`src/rtl/network_controller_if.sv`:
```
// network_controller_if
//   Bundles the weight-bank write port, the start/sample request and the
//   result outputs of the perceptron layer stage.
//   Handshake semantics: a weight word is taken on a rising clk edge when
//   writeData is high and the stage is idle; otherwise it is dropped. A run
//   begins on a 0->1 transition of start_network_controller seen while idle;
//   busy is high for the whole run and done pulses for exactly one cycle when
//   unit_out carries the new result. There is no back-pressure.
//   master : the loader side (drives weights, start, sample)
//   slave  : the compute stage (drives unit_out, done, busy, dbg_state)
interface network_controller_if;
   logic [31:0] weight_data;
   logic [1:0]  address;
   logic        writeData;
   logic        start_network_controller;
   logic [31:0] sample_in;
   logic [3:0]  unit_out;
   logic        done;
   logic        busy;
   logic [2:0]  dbg_state;

   modport master (
      output weight_data, address, writeData, start_network_controller, sample_in,
      input  unit_out, done, busy, dbg_state
   );

   modport slave (
      input  weight_data, address, writeData, start_network_controller, sample_in,
      output unit_out, done, busy, dbg_state
   );
endinterface

```
`src/rtl/network_controller.sv`:
```
// network_controller
//   4-input, 4-unit perceptron layer. Weight words are captured into a local
//   bank while idle; a start rise loads the sample and runs one signed 8x8 MAC
//   per cycle, then a step activation (sum > THRESHOLD) per unit.
//   Ports:
//     clk   : system clock, rising edge
//     reset : asynchronous, active-high; clears all state
//     bus   : slave side of network_controller_if (weights, start, sample,
//             unit_out, done, busy, dbg_state = current FSM state)
module network_controller #(
   parameter logic signed [17:0] THRESHOLD = 18'sd0,
   parameter int                 NUM_UNITS = 4
) (
   input logic                 clk,
   input logic                 reset,
   network_controller_if.slave bus
);

   typedef enum logic [2:0] {
      S_IDLE = 3'd0,
      S_LOAD = 3'd1,
      S_MAC  = 3'd2,
      S_EVAL = 3'd3,
      S_DONE = 3'd4
   } state_t;

   state_t             state_q, state_d;
   logic [31:0]        bank_q [NUM_UNITS];
   logic [31:0]        bank_d [NUM_UNITS];
   logic [31:0]        x_q, x_d;
   logic signed [17:0] acc_q, acc_d;
   logic [1:0]         unit_q, unit_d;
   logic [1:0]         k_q, k_d;
   logic [3:0]         res_q, res_d;
   logic [3:0]         unit_out_q, unit_out_d;
   logic               done_q, done_d;
   logic               start_q;

   logic               rise;
   logic signed [7:0]  w_byte;
   logic signed [7:0]  x_byte;
   logic signed [15:0] prod;

   assign rise = bus.start_network_controller & ~start_q;

   // Byte k of the word/sample is operand k of the current unit.
   assign w_byte = bank_q[unit_q][{k_q, 3'b000} +: 8];
   assign x_byte = x_q[{k_q, 3'b000} +: 8];
   assign prod   = w_byte * x_byte;

   always_comb begin
      state_d    = state_q;
      bank_d     = bank_q;
      x_d        = x_q;
      acc_d      = acc_q;
      unit_d     = unit_q;
      k_d        = k_q;
      res_d      = res_q;
      unit_out_d = unit_out_q;
      done_d     = 1'b0;

      case (state_q)
         S_IDLE: begin
            // A write in the same cycle as the start rise lands before the
            // first MAC, so the run sees the new word.
            if (bus.writeData) begin
               bank_d[bus.address] = bus.weight_data;
            end
            if (rise) begin
               state_d = S_LOAD;
            end
         end
         S_LOAD: begin
            x_d     = bus.sample_in;
            acc_d   = '0;
            unit_d  = '0;
            k_d     = '0;
            state_d = S_MAC;
         end
         S_MAC: begin
            // Sum of four 16-bit products always fits 18 bits signed.
            acc_d = acc_q + {{2{prod[15]}}, prod};
            k_d   = k_q + 2'd1;
            if (k_q == 2'd3) begin
               state_d = S_EVAL;
            end
         end
         S_EVAL: begin
            res_d[unit_q] = (acc_q > THRESHOLD);
            acc_d         = '0;
            k_d           = '0;
            if (unit_q == 2'd3) begin
               unit_out_d         = res_q;
               unit_out_d[unit_q] = (acc_q > THRESHOLD);
               done_d             = 1'b1;
               state_d            = S_DONE;
            end else begin
               unit_d  = unit_q + 2'd1;
               state_d = S_MAC;
            end
         end
         S_DONE: begin
            state_d = S_IDLE;
         end
         default: begin
            state_d = S_IDLE;
         end
      endcase
   end

   always_ff @(posedge clk or posedge reset) begin
      if (reset) begin
         state_q    <= S_IDLE;
         for (int i = 0; i < NUM_UNITS; i++) begin
            bank_q[i] <= '0;
         end
         x_q        <= '0;
         acc_q      <= '0;
         unit_q     <= '0;
         k_q        <= '0;
         res_q      <= '0;
         unit_out_q <= '0;
         done_q     <= 1'b0;
         start_q    <= 1'b0;
      end else begin
         state_q    <= state_d;
         bank_q     <= bank_d;
         x_q        <= x_d;
         acc_q      <= acc_d;
         unit_q     <= unit_d;
         k_q        <= k_d;
         res_q      <= res_d;
         unit_out_q <= unit_out_d;
         done_q     <= done_d;
         start_q    <= bus.start_network_controller;
      end
   end

   assign bus.unit_out  = unit_out_q;
   assign bus.done      = done_q;
   assign bus.busy      = (state_q != S_IDLE);
   assign bus.dbg_state = state_q;

endmodule

```
`src/flat_wrapper.sv`:
```
// flat-port wrapper written by rule: the top's interface ports become plain ports
module network_controller_flat 
#(
   parameter logic signed [17:0] THRESHOLD = 18'sd0,
   parameter int                 NUM_UNITS = 4
)
  (clk, reset, bus_weight_data, bus_address, bus_writeData, bus_start_network_controller, bus_sample_in, bus_unit_out, bus_done, bus_busy, bus_dbg_state);
  network_controller_if bus_i ();
  input logic clk;
  input logic reset;
  input wire logic [$bits(bus_i.weight_data)-1:0] bus_weight_data;
  input wire logic [$bits(bus_i.address)-1:0] bus_address;
  input wire logic [$bits(bus_i.writeData)-1:0] bus_writeData;
  input wire logic [$bits(bus_i.start_network_controller)-1:0] bus_start_network_controller;
  input wire logic [$bits(bus_i.sample_in)-1:0] bus_sample_in;
  output wire logic [$bits(bus_i.unit_out)-1:0] bus_unit_out;
  output wire logic [$bits(bus_i.done)-1:0] bus_done;
  output wire logic [$bits(bus_i.busy)-1:0] bus_busy;
  output wire logic [$bits(bus_i.dbg_state)-1:0] bus_dbg_state;
  assign bus_i.weight_data = bus_weight_data;
  assign bus_i.address = bus_address;
  assign bus_i.writeData = bus_writeData;
  assign bus_i.start_network_controller = bus_start_network_controller;
  assign bus_i.sample_in = bus_sample_in;
  assign bus_unit_out = bus_i.unit_out;
  assign bus_done = bus_i.done;
  assign bus_busy = bus_i.busy;
  assign bus_dbg_state = bus_i.dbg_state;
  network_controller #(.THRESHOLD(THRESHOLD), .NUM_UNITS(NUM_UNITS)) u_core (.clk(clk), .reset(reset), .bus(bus_i));
endmodule
```
`config.mk`:
```
export PLATFORM = asap7
export DESIGN_NAME = network_controller_flat
export DESIGN_NICKNAME = d
export VERILOG_FILES = /design/src/rtl/network_controller_if.sv /design/src/rtl/network_controller.sv /design/src/flat_wrapper.sv
export SDC_FILE = /design/constraint.sdc
export NUM_CORES = 1
export LEC_CHECK = 0
export BUFFER_PORTS_ARGS = -buffer_cell BUFx2_ASAP7_75t_R
export CAP_MARGIN = 20
export CORE_MARGIN = 1
export CORE_UTILIZATION = 45
export CORNER = BC
export CTS_CLUSTER_DIAMETER = 5
export DETAILED_ROUTE_END_ITERATION = 10
export PLACE_DENSITY_LB_ADDON = 0.08
export SLEW_MARGIN = 20
export SYNTH_ARGS = -nofsm -noshare
export SYNTH_HDL_FRONTEND = slang
export SYNTH_SLANG_ARGS = --single-unit
```
`constraint.sdc`:
```
# times in ps, capacitances in fF
create_clock -name clk -period 710 [get_ports clk]
set_input_delay 35.5 -clock clk [delete_from_list [all_inputs] [get_ports clk]]
set_output_delay 35.5 -clock clk [all_outputs]
set_load 1 [all_outputs]
```
### After elaboration in Yosys (flattened, before gate mapping)

Index checks and enable logic that the tools add are counted.

* add/subtract/negate cells: 3
* $mul: 1
* div/mod/pow operators: 0
* $lt $le $gt $ge: 6
* equality and inequality tests: 8
* shift operators: 2
* mux-type cells: 19
* bitwise gates (word level): 4
* reductions and logical operators: 11

Operators with widths (number)
* $bwmux W128: 1
* $mux W32: 3
* $bmux W32 S2: 1
* $demux W32 S2: 1
* $shiftx A32 B6 Y8: 2
* $pmux W18 S2: 1
* $add A18 B18 Y18: 1
* $gt A18 B1 Y1 const B: 1
* $mul A8 B8 Y16: 1
* $pmux W3 S4: 1
* $mux W3: 3
* $pmux W2 S2: 2
* $reduce_and A2 Y1: 4
* $eq A3 B2 Y1 const B: 2
* $ge A3 B3 Y1 const B: 2
* $not A2 Y3: 2
* $add A2 B1 Y2 const B: 2
* $bwmux W4: 1
* $eq A2 B2 Y1 const B: 2
* $ne A2 B1 Y1 const B: 2
* $reduce_bool A2 Y1: 2
* $eq A3 B1 Y1 const B: 1
* $logic_not A3 Y1: 1
* $lt A2 B3 Y1 const B: 1
* 11 further kinds: 14

* flip-flop bits (word level): 195
* bits in latches: 0
* memory bits (writable): 0
* ROM bits: 0
* bits of input ports: 70
* output and inout bits: 9
* logic and storage cells: 67
* memories: 0

### Logic depth before layout (Yosys ltp)

Gate-level depths: netlist of run 1.

* word-level depth: 8
* gate-level depth with buffers: 37
* depth with buffers taken out: 32

### Least setup slack after synthesis of run 1

No wires, ideal clock.

* path kind: reg2reg
* start: register u_core.unit_q[0]
* end: register u_core.acc_q[17]
* library setup time: 14.6 ps
* arrival: 801.1 ps
* data required time: 695.4 ps
* slack: -105.8 ps
* stages on the path, launching flop included: 36
* path buffers: 6
* period minus slack after synthesis: 815.8 ps
* cells stage by stage: DFFASRHQNx1 -> BUFx6f -> BUFx12f -> BUFx6f -> BUFx3 -> BUFx2 -> NAND2x1 -> OA211x2 -> OR4x1 -> OA211x2 -> BUFx2 -> NAND2x1 -> XNOR2x2 -> FAx1 -> XNOR2x2 -> FAx1 -> AOI21x1 -> FAx1 -> INVx1 -> FAx1 -> MAJx2 -> MAJx2 -> MAJx2 -> MAJx2 -> MAJx2 -> MAJx2 -> OR2x2 -> NAND2x1 -> AO21x1 -> OA211x2 -> AOI21x1 -> AO32x1 -> OR5x1 -> OAI21x1 -> AND3x1 -> AO21x2

* longest elaborated chain between the ends: 8

Ends and longest elaborated chain
* start, declared: line network_controller.sv:32 `logic [1:0] unit_q, unit_d;`
* start signal, assigned: line network_controller.sv:130 `unit_q <= unit_d;`
* $not A2 Y3 (implied by the code): line network_controller.sv:47 `assign w_byte = bank_q[unit_q][{k_q, 3'b000} +: 8];`
* $bmux W32 S2: line network_controller.sv:47
* $mux W32 (implied by the code) (2 in series): line network_controller.sv:47
* $shiftx A32 B6 Y8: line network_controller.sv:47
* $mul A8 B8 Y16: line network_controller.sv:49 `assign prod = w_byte * x_byte;`
* $add A18 B18 Y18: line network_controller.sv:82 `acc_d = acc_q + {{2{prod[15]}}, prod};`
* $pmux W18 S2: line network_controller.sv:62 `case (state_q)`
* end signal, assigned: line network_controller.sv:118 `acc_q <= '0;`
* end signal, assigned: line network_controller.sv:129 `acc_q <= acc_d;`
* end, declared: line network_controller.sv:31 `logic signed [17:0] acc_q, acc_d;`

Every way passes these cells. The select of a mux whose other input is x is not followed.
A chain may end at the register's enable or synchronous reset.

### Worst setup path after layout of run 1

Ends and elaborated chain as after synthesis.

==> results of run 1 <==
cells by family after synthesis:
logic type                 after synthesis
adders and majority gates               76
buffers and inverters                  220
AOI/OAI and AO/OA                      392
and+or+nand+nor                        446
other                                    1
xor gates and xnor gates                65
DFF                                    194
sequential cells by signal, summed over array words and instances (netlist names), 2 cells and up:
name,flops
u_core.bus.unit_out,4
u_core.acc_q,18
u_core.bus.dbg_state,3
u_core.x_q,32
u_core.bank_q,128
u_core.unit_q,2
u_core.res_q,3
u_core.k_q,2
cell usage after synthesis, types with 6 or more instances:
cell / number / share of area
DFFASRHQNx1: 194 / 0.38
AO21x1: 73 / 0.033
FAx1: 45 / 0.047
BUFx2: 67 / 0.025
OR4x1: 8 / 0.0042
OR3x1: 25 / 0.011
OA21x2: 167 / 0.087
AND2x2: 78 / 0.035
AO32x1: 6 / 0.0036
MAJx2: 31 / 0.021
BUFx6f: 6 / 0.0045
OR2x2: 18 / 0.0081
AOI211x1: 9 / 0.0081
OA211x2: 45 / 0.027
NAND2x1: 235 / 0.11
XOR2x2: 16 / 0.013
NOR2x1: 26 / 0.012
INVx1: 127 / 0.029
AO211x2: 9 / 0.011
XNOR2x2: 46 / 0.038
OAI21x1: 31 / 0.019
AOI21x1: 15 / 0.0090
BUFx3: 14 / 0.0063
AND3x1: 38 / 0.017
metal layers:
metal | vias up | share of wire | track usage
M7 | - | 0 | 0
M6 | 0 | 0 | 0
M5 | 0 | 0.025 | 0.0242
M4 | 96 | 0.065 | 0.0226
M3 | 656 | 0.52 | 0.211
M2 | 8324 | 0.39 | 0.240
M1 | 5410 | - | -
cell type report:
class / count / area [sq um]
Timing Repair Buffer: 408 / 33.5
Multi-Input combinational cell: 979 / 109
Tie cell: 194 / 8.49
Clock inverter: 12 / 2.22
Inverter: 130 / 5.80
Fill cell: 2338 / 185
Clock buffer: 20 / 4.01
Tap cell: 152 / 4.43
Sequential cell: 194 / 73.5
repair_timing:
action,CTS,global route
setup buffers,13,3
gates resized for setup,27,10
cloned,2,0
endpoints found under the setup margin,4,5
pin swaps,25,15
hold endpoints to repair,205,60
hold buffers,144,36
tightest hold or removal path, delay by kind of cell:
kind / cells / cell delay (ps)
AOI/OAI and AO/OA: 1 / 6
buffers and inverters: 3 / 38
and+or+nand+nor: 1 / 8
worst max-delay path by stage:
stage / end / startpoint
2_1_floorplan: u_core.acc_q[17]$_DFFE_PP0P_ / u_core.unit_q[0]$_DFFE_PP0P_
3_3_place_gp: u_core.acc_q[17]$_DFFE_PP0P_ / u_core.unit_q[0]$_DFFE_PP0P_
3_5_place_dp: u_core.acc_q[17]$_DFFE_PP0P_ / u_core.unit_q[0]$_DFFE_PP0P_
4_1_cts: u_core.acc_q[17]$_DFFE_PP0P_ / u_core.unit_q[0]$_DFFE_PP0P_
5_1_grt: u_core.acc_q[17]$_DFFE_PP0P_ / u_core.unit_q[0]$_DFFE_PP0P_
6_report: u_core.acc_q[17]$_DFFE_PP0P_ / u_core.unit_q[0]$_DFFE_PP0P_
metrics by stage:
stage | TNS (ps) | std cells | utilization | worst slack (ps)
2_1_floorplan | -144 | 1587 | - | -64.0
3_3_place_gp | -78.2 | 1859 | 0.513 | -29.6
3_5_place_dp | -101 | 1859 | 0.513 | -37.1
4_1_cts | -62.6 | 2050 | 0.558 | -28.1
5_1_grt | -179 | 2089 | 0.565 | -56.2
6_report | -77.0 | 2089 | 0.565 | -30.8
==> reports/results.ini, run 1 <==
[timing]
max_freq_mhz = 1350
finalClockSkew_ps = 10.5
report.final.slew_viol_count = 0
hold_slack_ps = 5.51
period_minus_slack_ps = 741
setup_slack_of_the_critical_path_after_layout_ps = -30.8
timing.max_slew.rel_slack = 0.184
grt_setup_unrepaired = true
timing.final.crit_share = 1.04
final-hold-violation-count = 0
max_slew.worst_pin.slew_ps = 261
count_of_endpoints_failing_setup_in_the_final_report = 3

[placed_design]
globalplace.congestion = 0.570
port-buffer-count = 78
placed_area_sq_um = 218
dp_hpwl_mm = 3.10

[critical_path]
crit_fanout = 8
crit_required_ps = 761
worst_ep_arrival_ps = 792
end_kind = flop
timing.critical_path.mode_cell = MAJx2
critical_path.top_delay_family = adder cells
regToRegSetupSlack_ps = -31
r2r-start = u_core.unit_q[0]$_DFFE_PP0P_
worst_path_slowest_cell = DFFASRHQNx1
crit-reg2reg-capture = u_core.acc_q[17]$_DFFE_PP0P_
critPathBufInv = 5
timing.setup.critical_path_class = reg2reg
worstSetupStartpointType = flop
r2r_worst_path_depth = 32
critical_path_depth = 32
timing.critical_path.slowest_cell_delay_ps = 56

[floorplanning]
die-width_microns = 22.8
floorplan.initialDensity = 0.458
design.portCount = 79
die_h_microns = 22.8
placeableCoreArea_sq_um = 426
die-area_sq_um = 520
rows = 76

[synthesis]
synth_compound_gate_area_share = 0.227
synth_top_flop_cell = DFFASRHQNx1
post_synth_and_or_nand_nor_area_fraction = 0.204
synth.lib_cells_used.distinct = 48
dominant_combinational_cell_family_by_area_after_synthesis = compound AO/OA/AOI/OAI gates
post_synth_inst_count = 1394
synth.cell_area_sq_um = 195
ys_ff_latch = 194
seq_area_frac_synth = 0.377
synth_fa_ha_area_frac = 0.0680
synth.avg_cell_area_sq_um = 0.140
yosysWarningCount = 1
synth-xor-area-share = 0.0537
synth-async-reset-ratio = 1.00

[clock_tree]
h_tree_levels = 4
cts_root_buffer = BUFx4
tritoncts = built
max-clock-path-buffers = 2
worst_skew_pair.late_latency_ps = 73
tritoncts_num_sinks = 194
numCtsBuffers = 17
clkTransAtPathRegs_ps = 15

[cells_and_area]
antenna_cells = 0
area_growth_synth_to_finish_pct = 23.4
final_cell_mix = BUFx2 (259), NAND2x1 (228), DFFASRHQNx1 (194), TIEHIx1 (194), OA21x2 (167)
stdcell_area_sq_um = 241
final_layout_size_suffix_gt1_frac = 0.465
mostFrequentLayoutCell = BUFx2
nNetsFinal = 2039

[global_route]
global_route_wire_length_before_repair_mm = 6.84
global_route.usage.total = 0.102
gr_ovfl_total = 0
grt_max_degree = 108
vias_in_the_first_global_route = 13200

[outcome]
failed_checks = negative setup slack
run_status = finished, violations left

[worst_hold_path]
holdCritStartpoint = bus_weight_data[24]
hold_path_end = u_core.bank_q[24]$_DFFE_PP0P_
holdCritPathClass = in2reg
min_path_cells = 5

[detailed_routing]
drt_pre_antenna_iters = 4
drc = 0
final_routed_wire_length_divided_by_cell_count_microns = 2.09
vias_per_cell = 6.93
detailroute.wirelength.m4_microns = 285
number_of_vias_after_detailed_routing = 14500
final_antenna_violating_net_count = 0
detail_route.wirelength_mm = 4.37
detail_route.iter0.violations = 265
drt-m2-wl_mm = 1.70
routed-wl-m3_mm = 2.27

[flow_run]
cap_viol_max_count = 0

Power of run 1 is left out: the tool's default activity adds up to more than one toggle a clock period on the data nets, which glitch-free logic cannot reach.
==> inputs of run 2 (changes only) <==
CORE_UTILIZATION = 56   (was 45)
==> reports/results.ini, run 2 (synthesis gave the netlist of run 1 again) <==
[outcome]
run_status = finished, violations left
failed_checks = negative setup slack

[global_route]
grt_max_degree = 136
gr_ovfl_total = 0
vias_in_the_first_global_route = 13200
global_route.usage.total = 0.118
global_route_wire_length_before_repair_mm = 6.61

[detailed_routing]
final_routed_wire_length_divided_by_cell_count_microns = 2.03
number_of_vias_after_detailed_routing = 14400
detail_route.iter0.violations = 241
detail_route.wirelength_mm = 4.14
vias_per_cell = 7.05
drc = 0
drt_pre_antenna_iters = 4
final_antenna_violating_net_count = 0

[timing]
period_minus_slack_ps = 740
final-hold-violation-count = 0
count_of_endpoints_failing_setup_in_the_final_report = 3
setup_slack_of_the_critical_path_after_layout_ps = -30.1
max_slew.worst_pin.slew_ps = 230
timing.final.crit_share = 1.04
finalClockSkew_ps = 5.78
max_freq_mhz = 1350
fin_tns_setup_ps = -63.3
timing.max_slew.rel_slack = 0.281
report.final.slew_viol_count = 0
grt_setup_unrepaired = true

[placed_design]
dp_hpwl_mm = 2.95
port-buffer-count = 78
globalplace.congestion = 0.591
dp_slack_ps = -38.7

[critical_path]
timing.critical_path.mode_cell = MAJx2
crit-reg2reg-capture = u_core.acc_q[17]$_DFFE_PP0P_
worstSetupStartpointType = flop
regToRegSetupSlack_ps = -30
worst_ep_arrival_ps = 791
timing.setup.critical_path_class = reg2reg
crit_required_ps = 760
r2r-start = u_core.unit_q[0]$_DFFE_PP0P_
end_kind = flop
crit_fanout = 5
cp_startpoint = u_core.unit_q[0]$_DFFE_PP0P_
timing.critical_path.slowest_cell_delay_ps = 47
worst_path_slowest_cell = DFFASRHQNx1
r2r_worst_path_depth = 33

[cells_and_area]
largest_register_ffs = 128
nNetsFinal = 2006
num-fill-cells = 1849
final_layout_size_suffix_gt1_frac = 0.452
final_cell_mix = NAND2x1 (230), BUFx2 (211), DFFASRHQNx1 (194), TIEHIx1 (194), OA21x2 (167)
antenna_cells = 0
area_growth_synth_to_finish_pct = 22.4
register_with_the_highest_flop_count = u_core.bank_q
largestRegisters = u_core.bank_q (128), u_core.x_q (32), u_core.acc_q (18)
mostFrequentLayoutCell = NAND2x1

[floorplanning]
die-width_microns = 20.7
rows = 68
die_h_microns = 20.7
placeableCoreArea_sq_um = 341
die-area_sq_um = 427
design.portCount = 79
floorplan.initialDensity = 0.571

[clock_tree]
worst_skew_pair.late_latency_ps = 67
tritoncts_num_sinks = 194
cts_root_buffer = BUFx4
numCtsBuffers = 17
tritoncts = built
max-clock-path-buffers = 2
h_tree_levels = 4
clkTransAtPathRegs_ps = 14

[flow_run]
cap_viol_max_count = 0

[worst_hold_path]
holdCritPathClass = in2async

[run 2: routing by layer]
layer	GRT usage	routed length (microns)
M7	0	0
M6	0	0
M5	0.0245	99
M4	0.0224	334
M3	0.255	2220
M2	0.273	1480
[run 2: how the worst max path moves through the flow]
stage | slack, ps | cells past startpoint | to
final | -30 | 33 | u_core.acc_q[17]$_DFFE_PP0P_
after detailed placement | -39 | 32 | u_core.acc_q[17]$_DFFE_PP0P_
after global routing | -53 | 33 | u_core.acc_q[17]$_DFFE_PP0P_
after global placement | -25 | 32 | u_core.acc_q[17]$_DFFE_PP0P_
after floorplan | -64 | 35 | u_core.acc_q[17]$_DFFE_PP0P_
after CTS | -24 | 35 | u_core.acc_q[17]$_DFFE_PP0P_
[run 2: what timing repair did]
| item | 4_1_cts | 5_1_grt |
|---|---|---|
| hold buffers | 133 | 0 |
| setup endpoints to repair | 4 | 5 |
| setup buffers | 18 | 16 |
| pin swaps | 25 | 19 |
| gates cloned | 1 | 1 |
| endpoints found under the hold margin | 173 | 0 |
| resized for setup | 24 | 4 |
[run 2: cell type report]
| cell class | instances | area (sq um) | share of cell area |
|---|---|---|---|
| Sequential cell | 194 | 73.5 | 0.308 |
| Timing Repair Buffer | 375 | 32.3 | 0.135 |
| Inverter | 130 | 5.77 | 0.0242 |
| Tap cell | 136 | 3.97 | 0.0166 |
| Tie cell | 194 | 8.49 | 0.0356 |
| Clock inverter | 12 | 2.57 | 0.0108 |
| Clock buffer | 19 | 3.78 | 0.0158 |
| Multi-Input combinational cell | 979 | 108 | 0.454 |
[run 2: through the flow]
stage / utilization / hold WS [ps] / std cells / cell area (sq um)
5_1_grt: 0.700 / 1.31 / 2039 / 239
4_1_cts: 0.694 / 1.53 / 2021 / 237
6_report: 0.700 / 0.860 / 2039 / 239
2_1_floorplan: - / 25.5 / 1587 / 204
3_5_place_dp: 0.638 / 38.1 / 1838 / 218
3_3_place_gp: 0.638 / 37.9 / 1838 / 218
[run 2: critical path: cells and delay by family, from the launching register on]
kind                       cells  cell delay (ps)
buffers and inverters          4               64
adders and majority gates      9              199
AOI/OAI and AO/OA              9              162
DFF                            1               47
xor gates and xnor gates       4              100
and+or+nand+nor                7              148
Power of run 2 is left out for the same reason.
==> inputs of run 3 (changes only) <==
PLACE_DENSITY = 0.79   (was default)
PLACE_DENSITY_LB_ADDON = default   (was 0.08)
==> reports/results.ini, run 3 (synthesis gave the netlist of run 1 again) <==
[flow_run]
cap_viol_max_count = 0

[cells_and_area]
largestRegisters = u_core.bank_q (128), u_core.x_q (32), u_core.acc_q (18)
instances_no_fill = 2022
antenna_cells = 0
stdcell_area_sq_um = 236
largest_register_ffs = 128
num-fill-cells = 1660
mostFrequentLayoutCell = NAND2x1
area_growth_synth_to_finish_pct = 20.9
register_with_the_highest_flop_count = u_core.bank_q
nNetsFinal = 1988
final_cell_mix = NAND2x1 (229), BUFx2 (214), DFFASRHQNx1 (194), TIEHIx1 (194), OA21x2 (167)
final_layout_size_suffix_gt1_frac = 0.448

[detailed_routing]
detail_route.iter0.violations = 329
final_routed_wire_length_divided_by_cell_count_microns = 2.06
detail_route.wirelength_mm = 4.16
vias_per_cell = 7.15
number_of_vias_after_detailed_routing = 14500
drt-m2-wl_mm = 1.34
routed-wl-m3_mm = 2.30
top_layer = M5
drc = 0
drt_pre_antenna_iters = 4
final_antenna_violating_net_count = 0
detailroute.wirelength.m4_microns = 408

[global_route]
global_route_wire_length_before_repair_mm = 6.68
gr_ovfl_total = 0
grt_max_degree = 70
global_route.usage.total = 0.120
vias_in_the_first_global_route = 13500

[critical_path]
timing.setup.critical_path_class = reg2reg
crit_required_ps = 759
r2r_worst_path_depth = 34
regToRegSetupSlack_ps = -35
timing.critical_path.mode_cell = MAJx2
r2r-start = u_core.unit_q[0]$_DFFE_PP0P_
timing.critical_path.slowest_cell_delay_ps = 46
worst_ep_arrival_ps = 794
cp_startpoint = u_core.unit_q[0]$_DFFE_PP0P_
crit_fanout = 7
end_kind = flop
worstSetupStartpointType = flop
crit-reg2reg-capture = u_core.acc_q[17]$_DFFE_PP0P_
worst_path_slowest_cell = DFFASRHQNx1

[placed_design]
port-buffer-count = 78
dp_hpwl_mm = 2.94
placed_area_sq_um = 217
globalplace.congestion = 0.580
placedCellCount = 1829

[clock_tree]
tritoncts_num_sinks = 194
worst_skew_pair.late_latency_ps = 69
h_tree_levels = 4
clkTransAtPathRegs_ps = 14
tritoncts = built
numCtsBuffers = 17
cts_root_buffer = BUFx4
max-clock-path-buffers = 2

[timing]
hold_slack_ps = -3.21
period_minus_slack_ps = 745
final-hold-violation-count = 2
finalClockSkew_ps = 8.95
max_freq_mhz = 1340
fin_tns_setup_ps = -87.0
max_slew.worst_pin.slew_ps = 243
report.final.slew_viol_count = 0
timing.final.crit_share = 1.05
setup_slack_of_the_critical_path_after_layout_ps = -35.0
count_of_endpoints_failing_setup_in_the_final_report = 4
grt_setup_unrepaired = true
timing.max_slew.rel_slack = 0.240

[floorplanning]
die-width_microns = 20.7
die-area_sq_um = 427
rows = 68
placeableCoreArea_sq_um = 341
floorplan.initialDensity = 0.571
design.portCount = 79
die_h_microns = 20.7

[outcome]
failed_checks = negative hold slack, negative setup slack
run_status = finished, violations left

[worst_hold_path]
holdCritPathClass = in2async

-- run 3: cell types whose count changed in the layout (fill, tap and decap cells not counted), moves of 2 or more --
cell / previous run / this run
INVx4: 4 / 1
INVx5: 2 / 4
BUFx2: 211 / 214
CKINVDCx6p67: 3 / 1
BUFx3: 129 / 121
BUFx8: 1 / 3
BUFx6f: 25 / 17
-- run 3: how the worst max path moves through the flow --
stage                     slack (ps)                            to
final                            -35  u_core.acc_q[17]$_DFFE_PP0P_
after global routing             -52  u_core.acc_q[17]$_DFFE_PP0P_
after CTS                        -27  u_core.acc_q[17]$_DFFE_PP0P_
after detailed placement         -39  u_core.acc_q[17]$_DFFE_PP0P_
after global placement           -25  u_core.acc_q[17]$_DFFE_PP0P_
after floorplan                  -64  u_core.acc_q[17]$_DFFE_PP0P_
-- run 3: layout make-up --
| cell class | instances | area [sq um] | area share |
|---|---|---|---|
| multi-input combinational | 979 | 108 | 0.460 |
| tie | 194 | 8.49 | 0.0360 |
| timing repair buffer | 357 | 29.8 | 0.126 |
| clock inverter | 8 | 1.21 | 0.00514 |
| inverter | 130 | 5.80 | 0.0246 |
| clock buffer | 24 | 4.51 | 0.0191 |
| sequential | 194 | 73.5 | 0.312 |
| tap | 136 | 3.97 | 0.0168 |
-- run 3: metal layers --
metal,global-route usage,vias to the layer above
M2,0.263,8082
M6,0,0
M4,0.0202,99
M3,0.269,961
M7,0,-
M1,-,5309
M5,0.0269,0
-- run 3: metrics by stage --
stage | hold WS [ps] | utilization | setup WS (ps)
2_1_floorplan | 25.5 | - | -64.0
3_3_place_gp | 38.2 | 0.635 | -25.0
6_report | -3.21 | 0.691 | -35.0
5_1_grt | -0.204 | 0.691 | -52.2
4_1_cts | 0.391 | 0.687 | -26.6
3_5_place_dp | 38.2 | 0.635 | -38.7
-- run 3: critical path, delay by kind of cell, from the launching register on --
family | cells | cell delay, ps
simple gates | 6 | 103
compound gates | 10 | 181
fa+ha+maj | 10 | 226
flops | 1 | 46
buf+inv | 6 | 105
xor+xnor | 2 | 54
-- run 3: what timing repair did --
| action | 4_1_cts | 5_1_grt |
|---|---|---|
| cloned | 2 | 0 |
| setup buffers | 18 | 7 |
| gates resized for setup | 19 | 7 |
| endpoints found under the setup margin | 4 | 4 |
| hold endpoints to repair | 161 | 14 |
| pin swaps | 24 | 23 |
| hold buffers | 131 | 3 |
Power of run 3 is left out for the same reason.
